[src/rtl/mem_arb_pkg.sv]
// Shared types for the two-port memory arbiter: FSM states, port identities
// and the byte-strobe width.
package mem_arb_pkg;

    localparam int STRB_W = 4;

    typedef enum logic [1:0] {
        IDLE = 2'd0,
        REQ  = 2'd1,
        RESP = 2'd2,
        DONE = 2'd3
    } arb_state_t;

    typedef enum logic {
        OWN_IF   = 1'b0,
        OWN_DATA = 1'b1
    } arb_owner_t;

endpackage

[src/rtl/arb_rr2.sv]
// Two-requester round-robin grant: a lone requester wins, on contention the
// port that did not own the previous transaction wins.
module arb_rr2
    import mem_arb_pkg::*;
(
    input  logic       req_if,
    input  logic       req_data,
    input  arb_owner_t last_owner,
    output logic       grant_valid,
    output arb_owner_t grant
);

    // NOTE: every output of a combinational block gets a default first, so no path can infer a latch.
    always_comb begin
        grant_valid = req_if | req_data;
        grant       = OWN_IF;
        if (req_if && req_data) begin
            grant = (last_owner == OWN_IF) ? OWN_DATA : OWN_IF;
        end else if (req_data) begin
            grant = OWN_DATA;
        end
    end

endmodule

[src/rtl/mem_port_arbiter.sv]
// Shares one single-outstanding memory port between the instruction-fetch port
// and the load/store port, alternating fairly under contention.
module mem_port_arbiter
    import mem_arb_pkg::*;
#(
    parameter int ADDR_W = 32,
    parameter int DATA_W = 32
) (
    input  logic              clk,
    input  logic              rst_n,
    // instruction fetch port
    input  logic              if_req,
    input  logic [ADDR_W-1:0] if_addr,
    output logic              if_rvalid,
    output logic [DATA_W-1:0] if_rdata,
    // load/store port
    input  logic              rready_cpu,
    input  logic              wvalid_cpu,
    input  logic [ADDR_W-1:0] addr_cpu,
    input  logic [DATA_W-1:0] wdata_cpu,
    input  logic [STRB_W-1:0] strb_cpu,
    output logic              rvalid_cpu,
    output logic [DATA_W-1:0] rdata_cpu,
    output logic              wready_cpu,
    // memory port
    output logic              mem_req_valid,
    input  logic              mem_req_ready,
    output logic              mem_we,
    output logic [ADDR_W-1:0] mem_addr,
    output logic [DATA_W-1:0] mem_wdata,
    output logic [STRB_W-1:0] mem_strb,
    input  logic              mem_resp_valid,
    input  logic [DATA_W-1:0] mem_rdata
);

    arb_state_t state, state_next;
    arb_owner_t owner, last_owner, grant;
    logic       grant_valid;

    arb_rr2 u_arb (
        .req_if     (if_req),
        .req_data   (rready_cpu | wvalid_cpu),
        .last_owner (last_owner),
        .grant_valid(grant_valid),
        .grant      (grant)
    );

    // NOTE: sequential state uses non-blocking assignments so all registers update together at the edge.
    always_ff @(posedge clk or negedge rst_n) begin
        if (!rst_n) begin
            state <= IDLE;
        end else begin
            state <= state_next;
        end
    end

    always_comb begin
        state_next = state;
        unique case (state)
            IDLE:    if (grant_valid)    state_next = REQ;
            REQ:     if (mem_req_ready)  state_next = RESP;
            RESP:    if (mem_resp_valid) state_next = DONE;
            DONE:                        state_next = IDLE;
            default:                     state_next = IDLE;
        endcase
    end

    // NOTE: data registers are reset too, so no stale address or read data is visible after reset.
    always_ff @(posedge clk or negedge rst_n) begin
        if (!rst_n) begin
            owner         <= OWN_IF;
            last_owner    <= OWN_DATA;
            mem_req_valid <= 1'b0;
            mem_we        <= 1'b0;
            mem_addr      <= '0;
            mem_wdata     <= '0;
            mem_strb      <= '0;
            if_rvalid     <= 1'b0;
            if_rdata      <= '0;
            rvalid_cpu    <= 1'b0;
            rdata_cpu     <= '0;
            wready_cpu    <= 1'b0;
        end else begin
            if_rvalid  <= 1'b0;
            rvalid_cpu <= 1'b0;
            wready_cpu <= 1'b0;
            case (state)
                IDLE: begin
                    if (grant_valid) begin
                        owner         <= grant;
                        mem_req_valid <= 1'b1;
                        if (grant == OWN_IF) begin
                            mem_addr  <= if_addr;
                            mem_we    <= 1'b0;
                            mem_wdata <= '0;
                            mem_strb  <= '0;
                        end else begin
                            // a simultaneous load and store resolves to the store
                            mem_addr  <= addr_cpu;
                            mem_we    <= wvalid_cpu;
                            mem_wdata <= wvalid_cpu ? wdata_cpu : '0;
                            mem_strb  <= wvalid_cpu ? strb_cpu : '0;
                        end
                    end
                end
                REQ: begin
                    if (mem_req_ready) begin
                        mem_req_valid <= 1'b0;
                    end
                end
                RESP: begin
                    if (mem_resp_valid) begin
                        if (owner == OWN_IF) begin
                            if_rvalid <= 1'b1;
                            if_rdata  <= mem_rdata;
                        end else if (mem_we) begin
                            wready_cpu <= 1'b1;
                        end else begin
                            rvalid_cpu <= 1'b1;
                            rdata_cpu  <= mem_rdata;
                        end
                    end
                end
                DONE: begin
                    last_owner <= owner;
                end
                default: ;
            endcase
        end
    end

endmodule

[config.mk]
export PLATFORM = asap7
export DESIGN_NAME = mem_port_arbiter
export DESIGN_NICKNAME = d
export VERILOG_FILES = /design/src/rtl/mem_arb_pkg.sv /design/src/rtl/arb_rr2.sv /design/src/rtl/mem_port_arbiter.sv
export SDC_FILE = /design/constraint.sdc
export NUM_CORES = 1
export LEC_CHECK = 0
export BUFFER_PORTS_ARGS = -buffer_cell BUFx2_ASAP7_75t_R
export CAP_MARGIN = 40
export CORE_MARGIN = 3
export CORE_UTILIZATION = 30
export CORNER = BC
export CTS_BUF_LIST = BUFx4_ASAP7_75t_R BUFx8_ASAP7_75t_R
export DETAILED_ROUTE_END_ITERATION = 10
export PLACE_DENSITY = 0.56
export SLEW_MARGIN = 20
export SYNTH_ARGS = -nofsm -noshare
export SYNTH_HDL_FRONTEND = slang
export SYNTH_SLANG_ARGS = --single-unit
[constraint.sdc]
# times in ps, capacitances in fF
create_clock -name clk -period 260 [get_ports clk]
set_clock_uncertainty 20 [all_clocks]
set_input_delay 52 -clock clk [delete_from_list [all_inputs] [get_ports clk]]
set_output_delay 52 -clock clk [all_outputs]
set_load 5 [all_outputs]
[asap7_excerpts/config.mk]
# Excerpt of asap7/config.mk
# The design's config.mk overrides what is set with ?=.
export DONT_USE_CELLS          = *x1p*_ASAP7* *xp*_ASAP7*
export DONT_USE_CELLS          += SDF* ICG*
export IO_PLACER_H             ?= M4
export IO_PLACER_V             ?= M5
export PLACE_DENSITY ?= 0.60
export MIN_ROUTING_LAYER       ?= M2
export MIN_CLK_ROUTING_LAYER   ?= M4
export MAX_ROUTING_LAYER       ?= M7
[asap7_excerpts/tech.lef]
# Excerpt of asap7/lef/asap7_tech_1x_201209.lef
LAYER M2
  TYPE ROUTING ;
  DIRECTION HORIZONTAL ;
  WIDTH 0.018 ;
  PITCH 0.045 0.036 ;
END M2
LAYER M3
  TYPE ROUTING ;
  DIRECTION VERTICAL ;
  PITCH 0.036 ;
  WIDTH 0.018 ;
END M3
LAYER M4
  TYPE ROUTING ;
  DIRECTION HORIZONTAL ;
  PITCH 0.048 ;
  WIDTH 0.024 ;
END M4
LAYER M5
  TYPE ROUTING ;
  DIRECTION VERTICAL ;
  PITCH 0.048 ;
  WIDTH 0.024 ;
END M5
LAYER M6
  TYPE ROUTING ;
  DIRECTION HORIZONTAL ;
  PITCH 0.064 ;
  WIDTH 0.032 ;
END M6
LAYER M7
  TYPE ROUTING ;
  DIRECTION VERTICAL ;
  PITCH 0.064 ;
  WIDTH 0.032 ;
  TYPE ROUTING ;
  DIRECTION VERTICAL ;
END M7
# Excerpt of asap7/lef/asap7sc7p5t_28_R_1x_220121a.lef
SITE asap7sc7p5t
  CLASS CORE ;
  SIZE 0.054 BY 0.270 ;
END asap7sc7p5t
[asap7_excerpts/setRC.tcl]
# Excerpt of asap7/setRC.tcl
# Resistance in kohm and capacitance in fF, per um of wire. Final timing uses extracted values instead.
set_layer_rc -layer M2 -resistance 4.62311E-02 -capacitance 1.84542E-01
set_layer_rc -layer M3 -resistance 3.63251E-02 -capacitance 1.53955E-01
set_layer_rc -layer M4 -resistance 2.03083E-02 -capacitance 1.89434E-01
set_layer_rc -layer M5 -resistance 1.93005E-02 -capacitance 1.71593E-01
set_layer_rc -layer M6 -resistance 1.18619E-02 -capacitance 1.76146E-01
set_layer_rc -layer M7 -resistance 1.25311E-02 -capacitance 1.47030E-01
set_wire_rc -signal -resistance 3.23151E-02 -capacitance 1.73323E-01
set_wire_rc -clock -resistance 5.13971E-02 -capacitance 1.44549E-01
[asap7_excerpts/cells.lib]
/* Parts of the Liberty data used for synthesis and timing (excerpt, values as in the source).
   Cells: for some kinds of gate, the type with the most instances after synthesis (run 1). It also
   covers part of the worst setup path after layout (run 1). Delay tables are given for some arcs of
   that path, cut to the rows and columns near its slews and loads. Further tables are examples,
   with their first few index points only. Units and nominal conditions, the same in each file, are
   given once. Everything else is left out. */
/* asap7/lib/NLDM/asap7sc7p5t_AO_RVT_FF_nldm_211120.lib.gz */
library (asap7sc7p5t_AO_RVT_FF_nldm_211120) {
  delay_model : table_lookup;
  capacitive_load_unit (1,ff);
  leakage_power_unit : "1pW";
  time_unit : "1ps";
  voltage_unit : "1V";
  nom_temperature : 0;
  nom_voltage : 0.77;
  operating_conditions (PVT_0P77V_0C) {
    process : 1;
    temperature : 0;
    voltage : 0.77;
  }
  cell (AO21x1_ASAP7_75t_R) {
    area : 0.08748;
    leakage_power () {
      value : 82.0151;
    }
    pin (Y) {
      direction : output;
      function : "(A1 * A2) + (B)";
      max_capacitance : 46.08;
    }
    pin (A1) {
      direction : input;
      capacitance : 0.620008;
    }
    pin (A2) {
      direction : input;
      capacitance : 0.634173;
    }
    pin (B) {
      direction : input;
      capacitance : 0.634463;
    }
  }
}
/* asap7/lib/NLDM/asap7sc7p5t_INVBUF_RVT_FF_nldm_220122.lib.gz */
library (asap7sc7p5t_INVBUF_RVT_FF_nldm_211120) {
  lu_table_template (delay_template_7x7_x1) {
    variable_1 : input_net_transition;
    variable_2 : total_output_net_capacitance;
  }
  cell (BUFx3_ASAP7_75t_R) {
    area : 0.08748;
    pin (Y) {
      direction : output;
      function : "A";
      max_capacitance : 92.16;
      timing () {
        related_pin : "A";
        timing_sense : positive_unate;
        timing_type : combinational;
        cell_fall (delay_template_7x7_x1) {
          index_1 ("10, 20");
          index_2 ("11.52, 23.04");
          values ( \
            "22.91, 31.9999", \
            "26.0084, 35.091" \
          );
        }
      }
    }
    pin (A) {
      direction : input;
      capacitance : 0.693513;
    }
  }
  cell (INVx1_ASAP7_75t_R) {
    area : 0.04374;
    leakage_power () {
      value : 32.6162;
    }
    pin (Y) {
      direction : output;
      function : "!A";
      max_capacitance : 46.08;
    }
    pin (A) {
      direction : input;
      capacitance : 0.683716;
    }
  }
  cell (INVx2_ASAP7_75t_R) {
    area : 0.05832;
    pin (Y) {
      direction : output;
      function : "!A";
      max_capacitance : 92.16;
      timing () {
        related_pin : "A";
        timing_sense : negative_unate;
        timing_type : combinational;
        cell_fall (delay_template_7x7_x1) {
          index_1 ("40, 80");
          index_2 ("1.44, 2.88, 5.76");
          values ( \
            "8.81972, 12.6278, 18.3764", \
            "10.8972, 15.9492, 23.5895" \
          );
        }
      }
    }
    pin (A) {
      direction : input;
      capacitance : 1.32045;
    }
  }
}
/* asap7/lib/NLDM/asap7sc7p5t_OA_RVT_FF_nldm_211120.lib.gz */
library (asap7sc7p5t_OA_RVT_FF_nldm_211120) {
  cell (OA21x2_ASAP7_75t_R) {
    area : 0.10206;
    leakage_power () {
      value : 118.393;
    }
    pin (Y) {
      direction : output;
      function : "(A1 * B) + (A2 * B)";
      max_capacitance : 92.16;
    }
    pin (A1) {
      direction : input;
      capacitance : 0.618357;
    }
    pin (A2) {
      direction : input;
      capacitance : 0.64849;
    }
    pin (B) {
      direction : input;
      capacitance : 0.636321;
    }
  }
}
/* asap7/lib/NLDM/asap7sc7p5t_SIMPLE_RVT_FF_nldm_211120.lib.gz */
library (asap7sc7p5t_SIMPLE_RVT_FF_nldm_250407) {
  lu_table_template (delay_template_7x7) {
    variable_1 : input_net_transition;
    variable_2 : total_output_net_capacitance;
  }
  cell (AND2x2_ASAP7_75t_R) {
    area : 0.08748;
    pin (Y) {
      direction : output;
      function : "(A * B)";
      max_capacitance : 92.16;
      timing () {
        related_pin : "B";
        timing_sense : positive_unate;
        timing_type : combinational;
        cell_fall (delay_template_7x7) {
          index_1 ("40, 80");
          index_2 ("1.44, 2.88, 5.76");
          values ( \
            "23.5796, 25.9486, 29.8863", \
            "30.38, 32.9329, 37.0757" \
          );
        }
      }
    }
    pin (A) {
      direction : input;
      capacitance : 0.565527;
    }
    pin (B) {
      direction : input;
      capacitance : 0.577011;
    }
  }
  cell (OR5x2_ASAP7_75t_R) {
    area : 0.13122;
    pin (Y) {
      direction : output;
      function : "(A) + (B) + (C) + (D) + (E)";
      max_capacitance : 92.16;
      timing () {
        related_pin : "A";
        timing_sense : positive_unate;
        timing_type : combinational;
        cell_fall (delay_template_7x7) {
          index_1 ("20, 40");
          index_2 ("2.88, 5.76, 11.52");
          values ( \
            "39.184, 44.9152, 54.1535", \
            "44.5861, 50.3027, 59.5593" \
          );
        }
      }
    }
    pin (A) {
      direction : input;
      capacitance : 0.567263;
    }
    pin (B) {
      direction : input;
      capacitance : 0.522543;
    }
    pin (C) {
      direction : input;
      capacitance : 0.520554;
    }
    pin (D) {
      direction : input;
      capacitance : 0.52043;
    }
    pin (E) {
      direction : input;
      capacitance : 0.562403;
    }
  }
}
/* asap7/lib/NLDM/asap7sc7p5t_SEQ_RVT_FF_nldm_220123.lib */
library (asap7sc7p5t_SEQ_RVT_FF_nldm_220123) {
  power_lut_template (passive_power_template_7x1) {
    variable_1 : input_transition_time;
  }
  cell (DFFASRHQNx1_ASAP7_75t_R) {
    area : 0.37908;
    leakage_power () {
      value : 190.671;
    }
    pin (QN) {
      direction : output;
      function : "IQN";
      max_capacitance : 46.08;
    }
    pin (CLK) {
      direction : input;
      capacitance : 0.503152;
      internal_power () {
        when : "(!D * !RESETN * !SETN * !QN)";
        rise_power (passive_power_template_7x1) {
          index_1 ("5, 10, 20");
          values ( \
            "0.3345, 0.32966, 0.324972" \
          );
        }
      }
    }
    pin (D) {
      direction : input;
      capacitance : 0.623429;
    }
    pin (RESETN) {
      direction : input;
      capacitance : 0.802909;
    }
    pin (SETN) {
      direction : input;
      capacitance : 1.16446;
    }
    ff (IQN,IQNN) {
      clear : "!SETN";
      clocked_on : "CLK";
      next_state : "!D";
      preset : "!RESETN";
    }
  }
}
# ---- Yosys cells after proc, flatten, opt, wreduce, memory -nomap -nowiden
# Index checks and enable logic that the tools add are counted.
dict set report op_classes {
  add_sub_neg 0
  n_mul 0
  n_div 0
  order_cmp 0
  eq_ne 6
  shifts 0
  muxes 27
  bitwise_logic 4
  reduce_logical 8
}
# cell n
set op_table {}
lappend op_table {{$mux W32} 3}
lappend op_table {{$mux W1} 17}
lappend op_table {{$reduce_and A3 Y1} 3}
lappend op_table {{$mux W4} 2}
lappend op_table {{$pmux W2 S4} 1}
lappend op_table {{$mux W2} 3}
lappend op_table {{$ne A2 B2 Y1 const B} 3}
lappend op_table {{$eq A2 B2 Y1 const B} 2}
lappend op_table {{$reduce_and A4 Y1} 1}
lappend op_table {{$eq A2 B1 Y1 const B} 1}
lappend op_table {{$logic_not A2 Y1} 1}
lappend op_table {{$not A1 Y1} 2}
lappend op_table {{$or A1 B1 Y1} 2}
lappend op_table {{$pmux W1 S2} 1}
lappend op_table {{$reduce_and A2 Y1} 1}
lappend op_table {{$reduce_bool A2 Y1} 1}
lappend op_table {{$logic_and A1 B1 Y1} 1}
dict set report word_totals {
  ff_bits 141
  latchBits 0
  mem_bits_rw 0
  rom_bits 0
  output_inout_bits 137
  n_memories 0
}

# ---- Depth between registers and ports, before layout
# Gate-level depths: netlist (run 1).
dict set report logic_depth {
  ltp_word 4
  depth_mapped 6
  ltp_nobuf 4
}

# ---- Cells and area by module
# A second synthesis (run 1) with hierarchy kept.
dict set report unflattened {
  cells_unflattened 639
  hier_area_um2 93.035
}
# mod instances cells_per_inst area_each_um2 seq_area_each_um2
set by_module_without_submodules {}
lappend by_module_without_submodules {mem_port_arbiter 1 636 92.773 53.450}
lappend by_module_without_submodules {arb_rr2 1 3 0.262 0.000}

# ---- Worst setup path after synthesis (run 1)
# OpenSTA, ideal clock, no wires.
dict set report synth_timing {
  kind {input to register}
  startpoint {in wvalid_cpu}
  endpoint {reg mem_addr[23]}
  arrival_ps 160.9
  t_required_ps 225.3
  slack_ps 64.4
  path_stages 5
  n_path_buf 2
  path_cell_list {OR2x2 > OAI21x1 > BUFx3 > BUFx2 > OA21x2}
}
dict set report synth_via {
  elab_chain_cells 4
  elab_cells_between_ends 7
}
# element line
set synth_lines {}
lappend synth_lines {{from (decl)} mem_port_arbiter.sv:18} ;# input logic wvalid_cpu,
lappend synth_lines {{$or A1 B1 Y1 (*)} mem_port_arbiter.sv:42} ;# .req_data (rready_cpu | wvalid_cpu),
lappend synth_lines {{$mux W1 / $logic_and A1 B1 Y1 (equally long branches)} {arb_rr2.sv:19, arb_rr2.sv:17}}
lappend synth_lines {{$mux W1} arb_rr2.sv:17} ;# if (req_if && req_data) begin
lappend synth_lines {{$mux W32} mem_port_arbiter.sv:92} ;# if (grant == OWN_IF) begin
lappend synth_lines {{to (signal assigned)} mem_port_arbiter.sv:93} ;# mem_addr <= if_addr;
lappend synth_lines {{to (signal assigned)} mem_port_arbiter.sv:99} ;# mem_addr <= addr_cpu;
lappend synth_lines {{to (decl)} mem_port_arbiter.sv:29} ;# output logic [ADDR_W-1:0] mem_addr,
# Mark *: on every way between the ends. The rest lies on a longest branch, timed or not.
# A chain may end at the register's enable or synchronous reset.

# ---- Worst setup path in the final report (run 1)
dict set report layout_timing {
  startpoint {reg state[0]}
  endpoint {reg rdata_cpu[27]}
}
dict set report layout_via {
  elab_chain_cells 2
}
# element line
set layout_lines {}
lappend layout_lines {{from (decl)} mem_port_arbiter.sv:36} ;# arb_state_t state, state_next;
lappend layout_lines {{from (signal assigned)} mem_port_arbiter.sv:53} ;# state <= state_next;
lappend layout_lines {{$eq A2 B2 Y1} mem_port_arbiter.sv:87} ;# case (state)
lappend layout_lines {{$reduce_and A4 Y1 (no source line)} --}
lappend layout_lines {{to (signal assigned)} mem_port_arbiter.sv:120} ;# rdata_cpu <= mem_rdata;
lappend layout_lines {{to (decl)} mem_port_arbiter.sv:23} ;# output logic [DATA_W-1:0] rdata_cpu,
# No other way between the ends.

# ---- Use of the excerpt's cells after synthesis (run 1)
# lib_cell n total_area_um2
set synth_cells_by_type {}
lappend synth_cells_by_type {DFFASRHQNx1 141 53.450}
lappend synth_cells_by_type {INVx1 140 6.124}
lappend synth_cells_by_type {AO21x1 87 7.611}
lappend synth_cells_by_type {OA21x2 36 3.674}
lappend synth_cells_by_type {AND2x2 33 2.887}
lappend synth_cells_by_type {BUFx3 9 0.787}
lappend synth_cells_by_type {INVx2 2 0.117}
lappend synth_cells_by_type {OR5x2 1 0.131}
lappend synth_cells_by_type {{types not in the excerpt (15)} 190 19.216}
lappend synth_cells_by_type {total 639 93.997}

# ---- Cell delays on the worst setup path of the routed design (run 1)
# Loads are pin plus wire capacitance. Wire resistance can move a delay away from a plain table lookup.
dict set report layout_path_start {
  kind {register to register}
  launch_clock_arrival_ps 60.6
}
# lib_cell pins edge_in_out input_wire_delay_ps in_slew_ps fanout load_cap_fF arc_delay_ps t_out_ps
set layout_arcs {}
lappend layout_arcs {DFFASRHQNx1 {CLK -> QN} {rise -> rise} 0.0 17.1 6 5.21 57.4 118.0}
lappend layout_arcs {INVx2 {A -> Y} {rise -> fall} 0.4 42.1 6 4.87 16.7 135.0}
lappend layout_arcs {OR5x2 {A -> Y} {fall -> fall} 0.3 22.6 3 3.49 41.0 176.3}
lappend layout_arcs {BUFx3 {A -> Y} {fall -> fall} 0.3 20.0 21 16.99 24.3 200.8}
lappend layout_arcs {AND2x2 {B -> Y} {fall -> fall} 11.7 49.4 1 0.81 24.1 236.6}
lappend layout_arcs {AO21x2 {B -> Y} {fall -> fall} 0.1 7.1 1 0.67 17.3 254.0}
dict set report layout_path_end {
  arrival_ps 254.0
  t_required_ps 294.1
  slack_ps 40.1
}

==> impl_metrics.yaml, run 1 <==
hold_path:
  hp-class: "input port to flip-flop"
  min_from: "if_addr[24]"
worst_setup_path:
  path_class: "flip-flop to flip-flop"
  slowest_stage: "DFFASRHQNx1"
  crit_path_start: "state[0]"
  critPathLaunchType: "flip-flop"
  setup.worst_path.end_class: "flip-flop"
  critPathMaxStageDelay_ps: 57
  cp.required_ps: 294
  cp_max_fo: 21
  path_cells: "INVx2, OR5x2, BUFx3, AND2x2, AO21x2"
  arrival_ps: 254
  timing.rr.start: "state[0]"
logic_synthesis:
  ys_types: 23
  synthAdderAreaFrac_pct: 0
  synthSimpleGateAreaFrac_pct: 10.1
  netlist_area_um2: 94.0
  syn_avg_cell_area_um2: 0.147
  synth-seq-area-share_pct: 56.9
  synthXorXnorAreaFrac_pct: 0
  synth_comb_area_leader: "compound AO/OA/AOI/OAI gates"
  synth_seq_cells: 141
  syn_inst: 639
  synth_compound_area_share_pct: 22.7
  yosys_warnings: 1
timing:
  tns_ps: 0
  whs_ps: 3.92
  hold_viol: 0
  max_slew_margin_pct: 70.2
  drv_slew: 0
  tightest_slew_ps: 95.4
  finalCritPeriodShare_pct: 84.6
  max_freq_mhz: 4550
  setup_viol: 0
  finalWorstPathRequiredPeriod_ps: 220
  grt_setup_unrepaired: "no"
power_and_ir_drop:
  ir_drop_mv: 6.03
  power.density_nw_per_um2: 34600
  power.total_mw: 4.82
  leakagePower_nw: 63.8
finish:
  register_area_um2: 53.5
  n_antenna_cell: 0
  multi_input_area_um2: 30.8
  fin_nets: 1362
  final_core_util_pct: 45.7
  area_growth_pct: 48.3
  final_layout_size_suffix_gt1_share_pct: 49.9
  final_area_um2: 139
  n_fill_cell: 1627
placement:
  postPlaceCellArea_um2: 123
  dpl.hpwl_mm: 2.39
  place_congestion: 0.561
  numPortBuffers: 275
routing:
  routed-via-count: 8106
  avgRoutedWirePerCell_um: 2.30
  drt_pass1_iterations: 4
  antenna_left: 0
  drcViolationCount: 0
  drt-initial-drc-count: 196
  dr_wl_m4_um: 567
  vias_per_cell: 5.94
  wl_m2_mm: 1.09
  wl_mm: 3.14
  dr_wl_m3_mm: 1.26
die:
  io_pins: 276
  die_y_um: 23.7
  die_area_um2: 562
  die_w_um: 23.7
  initial_core_util_pct: 30.8
  num_rows: 64
  core_region_area_um2: 305
global_route:
  grt_use_total_pct: 6.65
  grt_pass1_wl_mm: 4.57
  grt_pass1_vias: 7569
  grt-ovfl-total: 0
  grt_max_degree: 51
cts:
  clk_pin_slew_ps: 17
  tritoncts: "built"
  htreeDepth: 4
  cts_buffer_depth: 2
  cts.sinks: 141
  postCtsSetupRepairBufs: 0
  cts-root-buf: "BUFx4"
  clock_latency_ps: 61
  numCtsBuffers: 17
flow_run:
  maxCapViolations: 0
status:
  status: "finished clean"
[repair_timing]
action                    4_1_cts  5_1_grt
hold endpoints to repair      160        0
resized for setup               0        0
hold buffers                  173        0
[worst max-delay path, delay by kind of cell (launching register included)]
kind                   cells  cell delay (ps)
AOI/OAI and AO/OA          1               17
buffers and inverters      2               41
and+or+nand+nor            2               65
DFF                        1               57
[cell usage after synthesis]
| cell type | count | area [um2] |
|---|---|---|
| BUFx2 | 28 | 2.04 |
| AND2x2 | 33 | 2.89 |
| TIEHIx1 | 1 | 0.0437 |
| AO21x2 | 10 | 1.02 |
| BUFx6f | 3 | 0.437 |
| BUFx3 | 9 | 0.787 |
| OAI21x1 | 4 | 0.467 |
| AO22x1 | 36 | 4.72 |
| OR5x2 | 1 | 0.131 |
| INVx2 | 2 | 0.117 |
| AND4x1 | 2 | 0.204 |
| OR2x2 | 2 | 0.175 |
| NOR2x1 | 34 | 2.97 |
| DFFASRHQNx1 | 141 | 53.5 |
| INVx1 | 140 | 6.12 |
| BUFx4f | 1 | 0.117 |
| AO21x1 | 87 | 7.61 |
| AND3x1 | 2 | 0.175 |
| INVx3 | 1 | 0.0729 |
| OR5x1 | 1 | 0.117 |
| NAND2x1 | 32 | 2.80 |
| OA211x2 | 33 | 3.85 |
| OA21x2 | 36 | 3.67 |
[placed cells by master, fill, tap and decap left out, types with 17 or more instances in the layout]
master | netlist | final
AND2x2 | 33 | 33
AO21x1 | 87 | 87
INVx1 | 140 | 140
DFFASRHQNx1 | 141 | 141
OA21x2 | 36 | 36
NAND2x1 | 32 | 32
AO22x1 | 36 | 36
BUFx8 | 0 | 17
NOR2x1 | 34 | 34
OA211x2 | 33 | 33
BUFx2 | 28 | 447
TIEHIx1 | 1 | 141
[state kept, by name, indices dropped and copies added, names as in the netlist]
signal         flops
mem_we             1
rvalid_cpu         1
mem_req_valid      1
state              2
owner              1
if_rvalid          1
mem_strb           4
rdata_cpu         32
mem_wdata         32
last_owner         1
mem_addr          32
wready_cpu         1
if_rdata          32
[through the flow]
step | setup WS (ps) | cells
CTS | 47.5 | 1364
global route | 35.2 | 1364
finish | 40.1 | 1364
floorplan | 64.4 | 779
detailed placement | 45.5 | 1159
global placement | 46.3 | 1159
[final cells by class]
cell class | count | area share (%)
multi-input cells | 313 | 22.1
well taps | 128 | 2.68
clock inverters | 13 | 0.784
inverters | 143 | 4.53
repair buffers | 466 | 24.9
tie cells | 141 | 4.42
clock buffers | 19 | 2.28
flip-flops and latches | 141 | 38.3
[layer usage]
metal / vias up / part of all wire, % / global-route usage, %
M1: 3057 / - / -
M2: 4346 / 35 / 13.1
M3: 553 / 40 / 11.2
M4: 148 / 18 / 5.97
M5: 2 / 7.1 / 2.86
M6: 0 / 0.032 / 0
M7: - / 0 / 0
[worst paths after layout]
kind	to	slack [ps]	depth (start not counted)
min in group asynchronous	rdata_cpu[23]	11	4
min reg2reg	mem_req_valid	19	1
min	mem_addr[24]	4	3
max	rdata_cpu[27]	40	5
max reg2reg	rdata_cpu[27]	40	5
max in group asynchronous	mem_we	164	4
[kinds of logic after synthesis]
| logic type | Yosys count |
|---|---|
| DFF | 141 |
| AOI/OAI and AO/OA | 206 |
| buffers and inverters | 184 |
| other | 1 |
| and+or+nand+nor | 107 |
[report_power, final]
| part | switching [mW] | internal, mW | leakage [nW] | total [mW] |
|---|---|---|---|---|
| sequential | 0.220 | 1.37 | 16.1 | 1.59 |
| clock | 0.342 | 0.344 | 3.54 | 0.686 |
| combinational | 1.45 | 1.09 | 44.1 | 2.55 |
No activity file was read; power rests on OpenSTA's default activity.
==> run 2: changes to the inputs <==
PLACE_DENSITY = 0.58   (was 0.56)
clock period = 200 ps   (was 260 ps; I/O delays follow)
==> run 2 against run 1 <==
Compared with the run above:
- fmax increased by 10%
- largest power group unchanged
- combinational power is 50% higher
- global-route usage grew 0.16 points
- largest cell class unchanged
- clock power increased by 34%
- non-clock buffer count increased by 178
- design area rose by 11%
- critical path type unchanged
- sequential power increased by 28%
- worst setup slack lost 39 ps
==> impl_metrics.yaml, run 2 (synthesis results as in run 1) <==
status:
  status: "finished clean"
finish:
  final_layout_size_suffix_gt1_share_pct: 56.2
  multi_input_area_um2: 30.8
  n_antenna_cell: 0
  final_area_um2: 155
  fin_nets: 1540
  register_area_um2: 53.5
  n_fill_cell: 1582
  final_common_cell: "BUFx2"
  layout_common_cells: "BUFx2 (528), DFFASRHQNx1 (141), TIEHIx1 (141)"
  area_growth_pct: 64.7
  final_core_util_pct: 50.7
routing:
  antenna_left: 0
  drt_pass1_iterations: 4
  drcViolationCount: 0
  drt-initial-drc-count: 302
  routed-via-count: 8994
  wl_m2_mm: 1.11
  wl_mm: 3.35
  dr_wl_m4_um: 639
  avgRoutedWirePerCell_um: 2.17
  vias_per_cell: 5.83
  dr_wl_m3_mm: 1.40
placement:
  postPlaceCellArea_um2: 124
  numPortBuffers: 275
  dpl.hpwl_mm: 2.43
  dp_slack_ps: 5.77
  place_congestion: 0.546
worst_setup_path:
  critPathMaxStageDelay_ps: 54
  slowest_stage: "DFFASRHQNx1"
  path_cells: "INVx1, AND4x2, BUFx6f, NOR2x1, AO21x1, BUFx2"
  r2r_slack_ps: 0.9
  crit_path_start: "state[1]"
  reg2reg_to: "if_rdata[30]"
  path_delay_family: "flip-flops"
  cp_num_buf_inv: 3
  critPathLaunchType: "flip-flop"
  cp_max_fo: 16
  cp.required_ps: 233
  timing.rr.start: "state[1]"
  arrival_ps: 232
  reg2regPathDepth: 6
  setup.worst_path.end_class: "flip-flop"
  path_class: "flip-flop to flip-flop"
die:
  die_y_um: 23.7
  initial_core_util_pct: 30.8
  core_region_area_um2: 305
  die_w_um: 23.7
  io_pins: 276
  num_rows: 64
  die_area_um2: 562
global_route:
  grt-ovfl-total: 0
  grt_max_degree: 42
  grt_use_total_pct: 6.81
  grt_pass1_vias: 7920
  grt_pass1_wl_mm: 4.73
power_and_ir_drop:
  power.density_nw_per_um2: 43800
  leakagePower_nw: 75.8
  ir_drop_mv: 8.75
timing:
  grt_setup_unrepaired: "yes"
  finalWorstPathRequiredPeriod_ps: 199
  postLayoutSetupSlackWorst_ps: 0.918
  max_freq_mhz: 5020
  tightest_slew_ps: 77.3
  hold_viol: 0
  whs_ps: 3.65
  finalCritPeriodShare_pct: 99.5
  drv_slew: 0
  setup_viol: 0
  max_slew_margin_pct: 75.8
hold_path:
  hold-path-cell-count: 4
  hold_path_end: "rdata_cpu[25]"
  min_from: "mem_rdata[25]"
  hp-class: "input port to flip-flop"
cts:
  tritoncts: "built"
  numCtsBuffers: 17
  clock_latency_ps: 58
  htreeDepth: 4
  clk_pin_slew_ps: 12
  cts_buffer_depth: 2
  cts-root-buf: "BUFx4"
  cts.sinks: 141
flow_run:
  maxCapViolations: 0
## run 2: changes by cell type in the layout (fill, tap and decap cells not counted), moves of 2 or more
cell / change
INVx5: -2
BUFx2: +81
BUFx6f: +14
BUFx3: +83
BUFx8: +2
INVx3: -3
INVx4: +4
## run 2: worst max path at each step
stage,cells after the start,endpoint,slack (ps)
floorplan,5,rdata_cpu[0],5
global placement,6,rdata_cpu[19],8
detailed placement,6,rdata_cpu[28],6
CTS,2,mem_addr[31],1
global route,6,if_rdata[30],-3
finish,6,if_rdata[30],0.9
## run 2: metrics by stage
stage,setup TNS [ps],total power [mW],std cells
4_1_cts,0,6.48,1447
3_3_place_gp,0,5.39,1173
6_report,0,6.77,1542
3_5_place_dp,0,5.40,1173
2_1_floorplan,0,4.46,779
5_1_grt,-27.1,7.01,1542
## run 2: power breakdown
group	internal (mW)	total, mW	switching, mW
Clock	0.476	0.916	0.440
Sequential	1.78	2.04	0.259
Combinational	1.79	3.82	2.03
## run 2: worst register-to-register path, stage by stage (launching register included)
cell,delay [ps]
DFFASRHQNx1,54
INVx1,15
AND4x2,38
BUFx6f,25
NOR2x1,14
AO21x1,16
BUFx2,13
## run 2: per-layer routing
metal	global-route usage (%)	vias to the layer above	share of wire [%]
M6	0	0	0
M4	6.43	129	19
M7	0	-	0
M5	2.52	2	5.9
M2	13.4	4803	33
M1	-	3413	-
M3	11.6	647	42
## run 2: cell type report
cell class / instances / area share, %
sequential: 141 / 34.5
timing repair buffer: 644 / 32.2
multi-input combinational: 313 / 19.9
inverter: 143 / 4.08
tie: 141 / 3.98
tap: 128 / 2.41
clock buffer: 20 / 2.21
clock inverter: 12 / 0.659
## run 2: repair_timing
action | in CTS | in global routing
hold buffers | 242 | 43
setup buffers | 0 | 51
hold endpoints to repair | 177 | 43
resized for setup | 0 | 32
setup endpoints to repair | 0 | 84
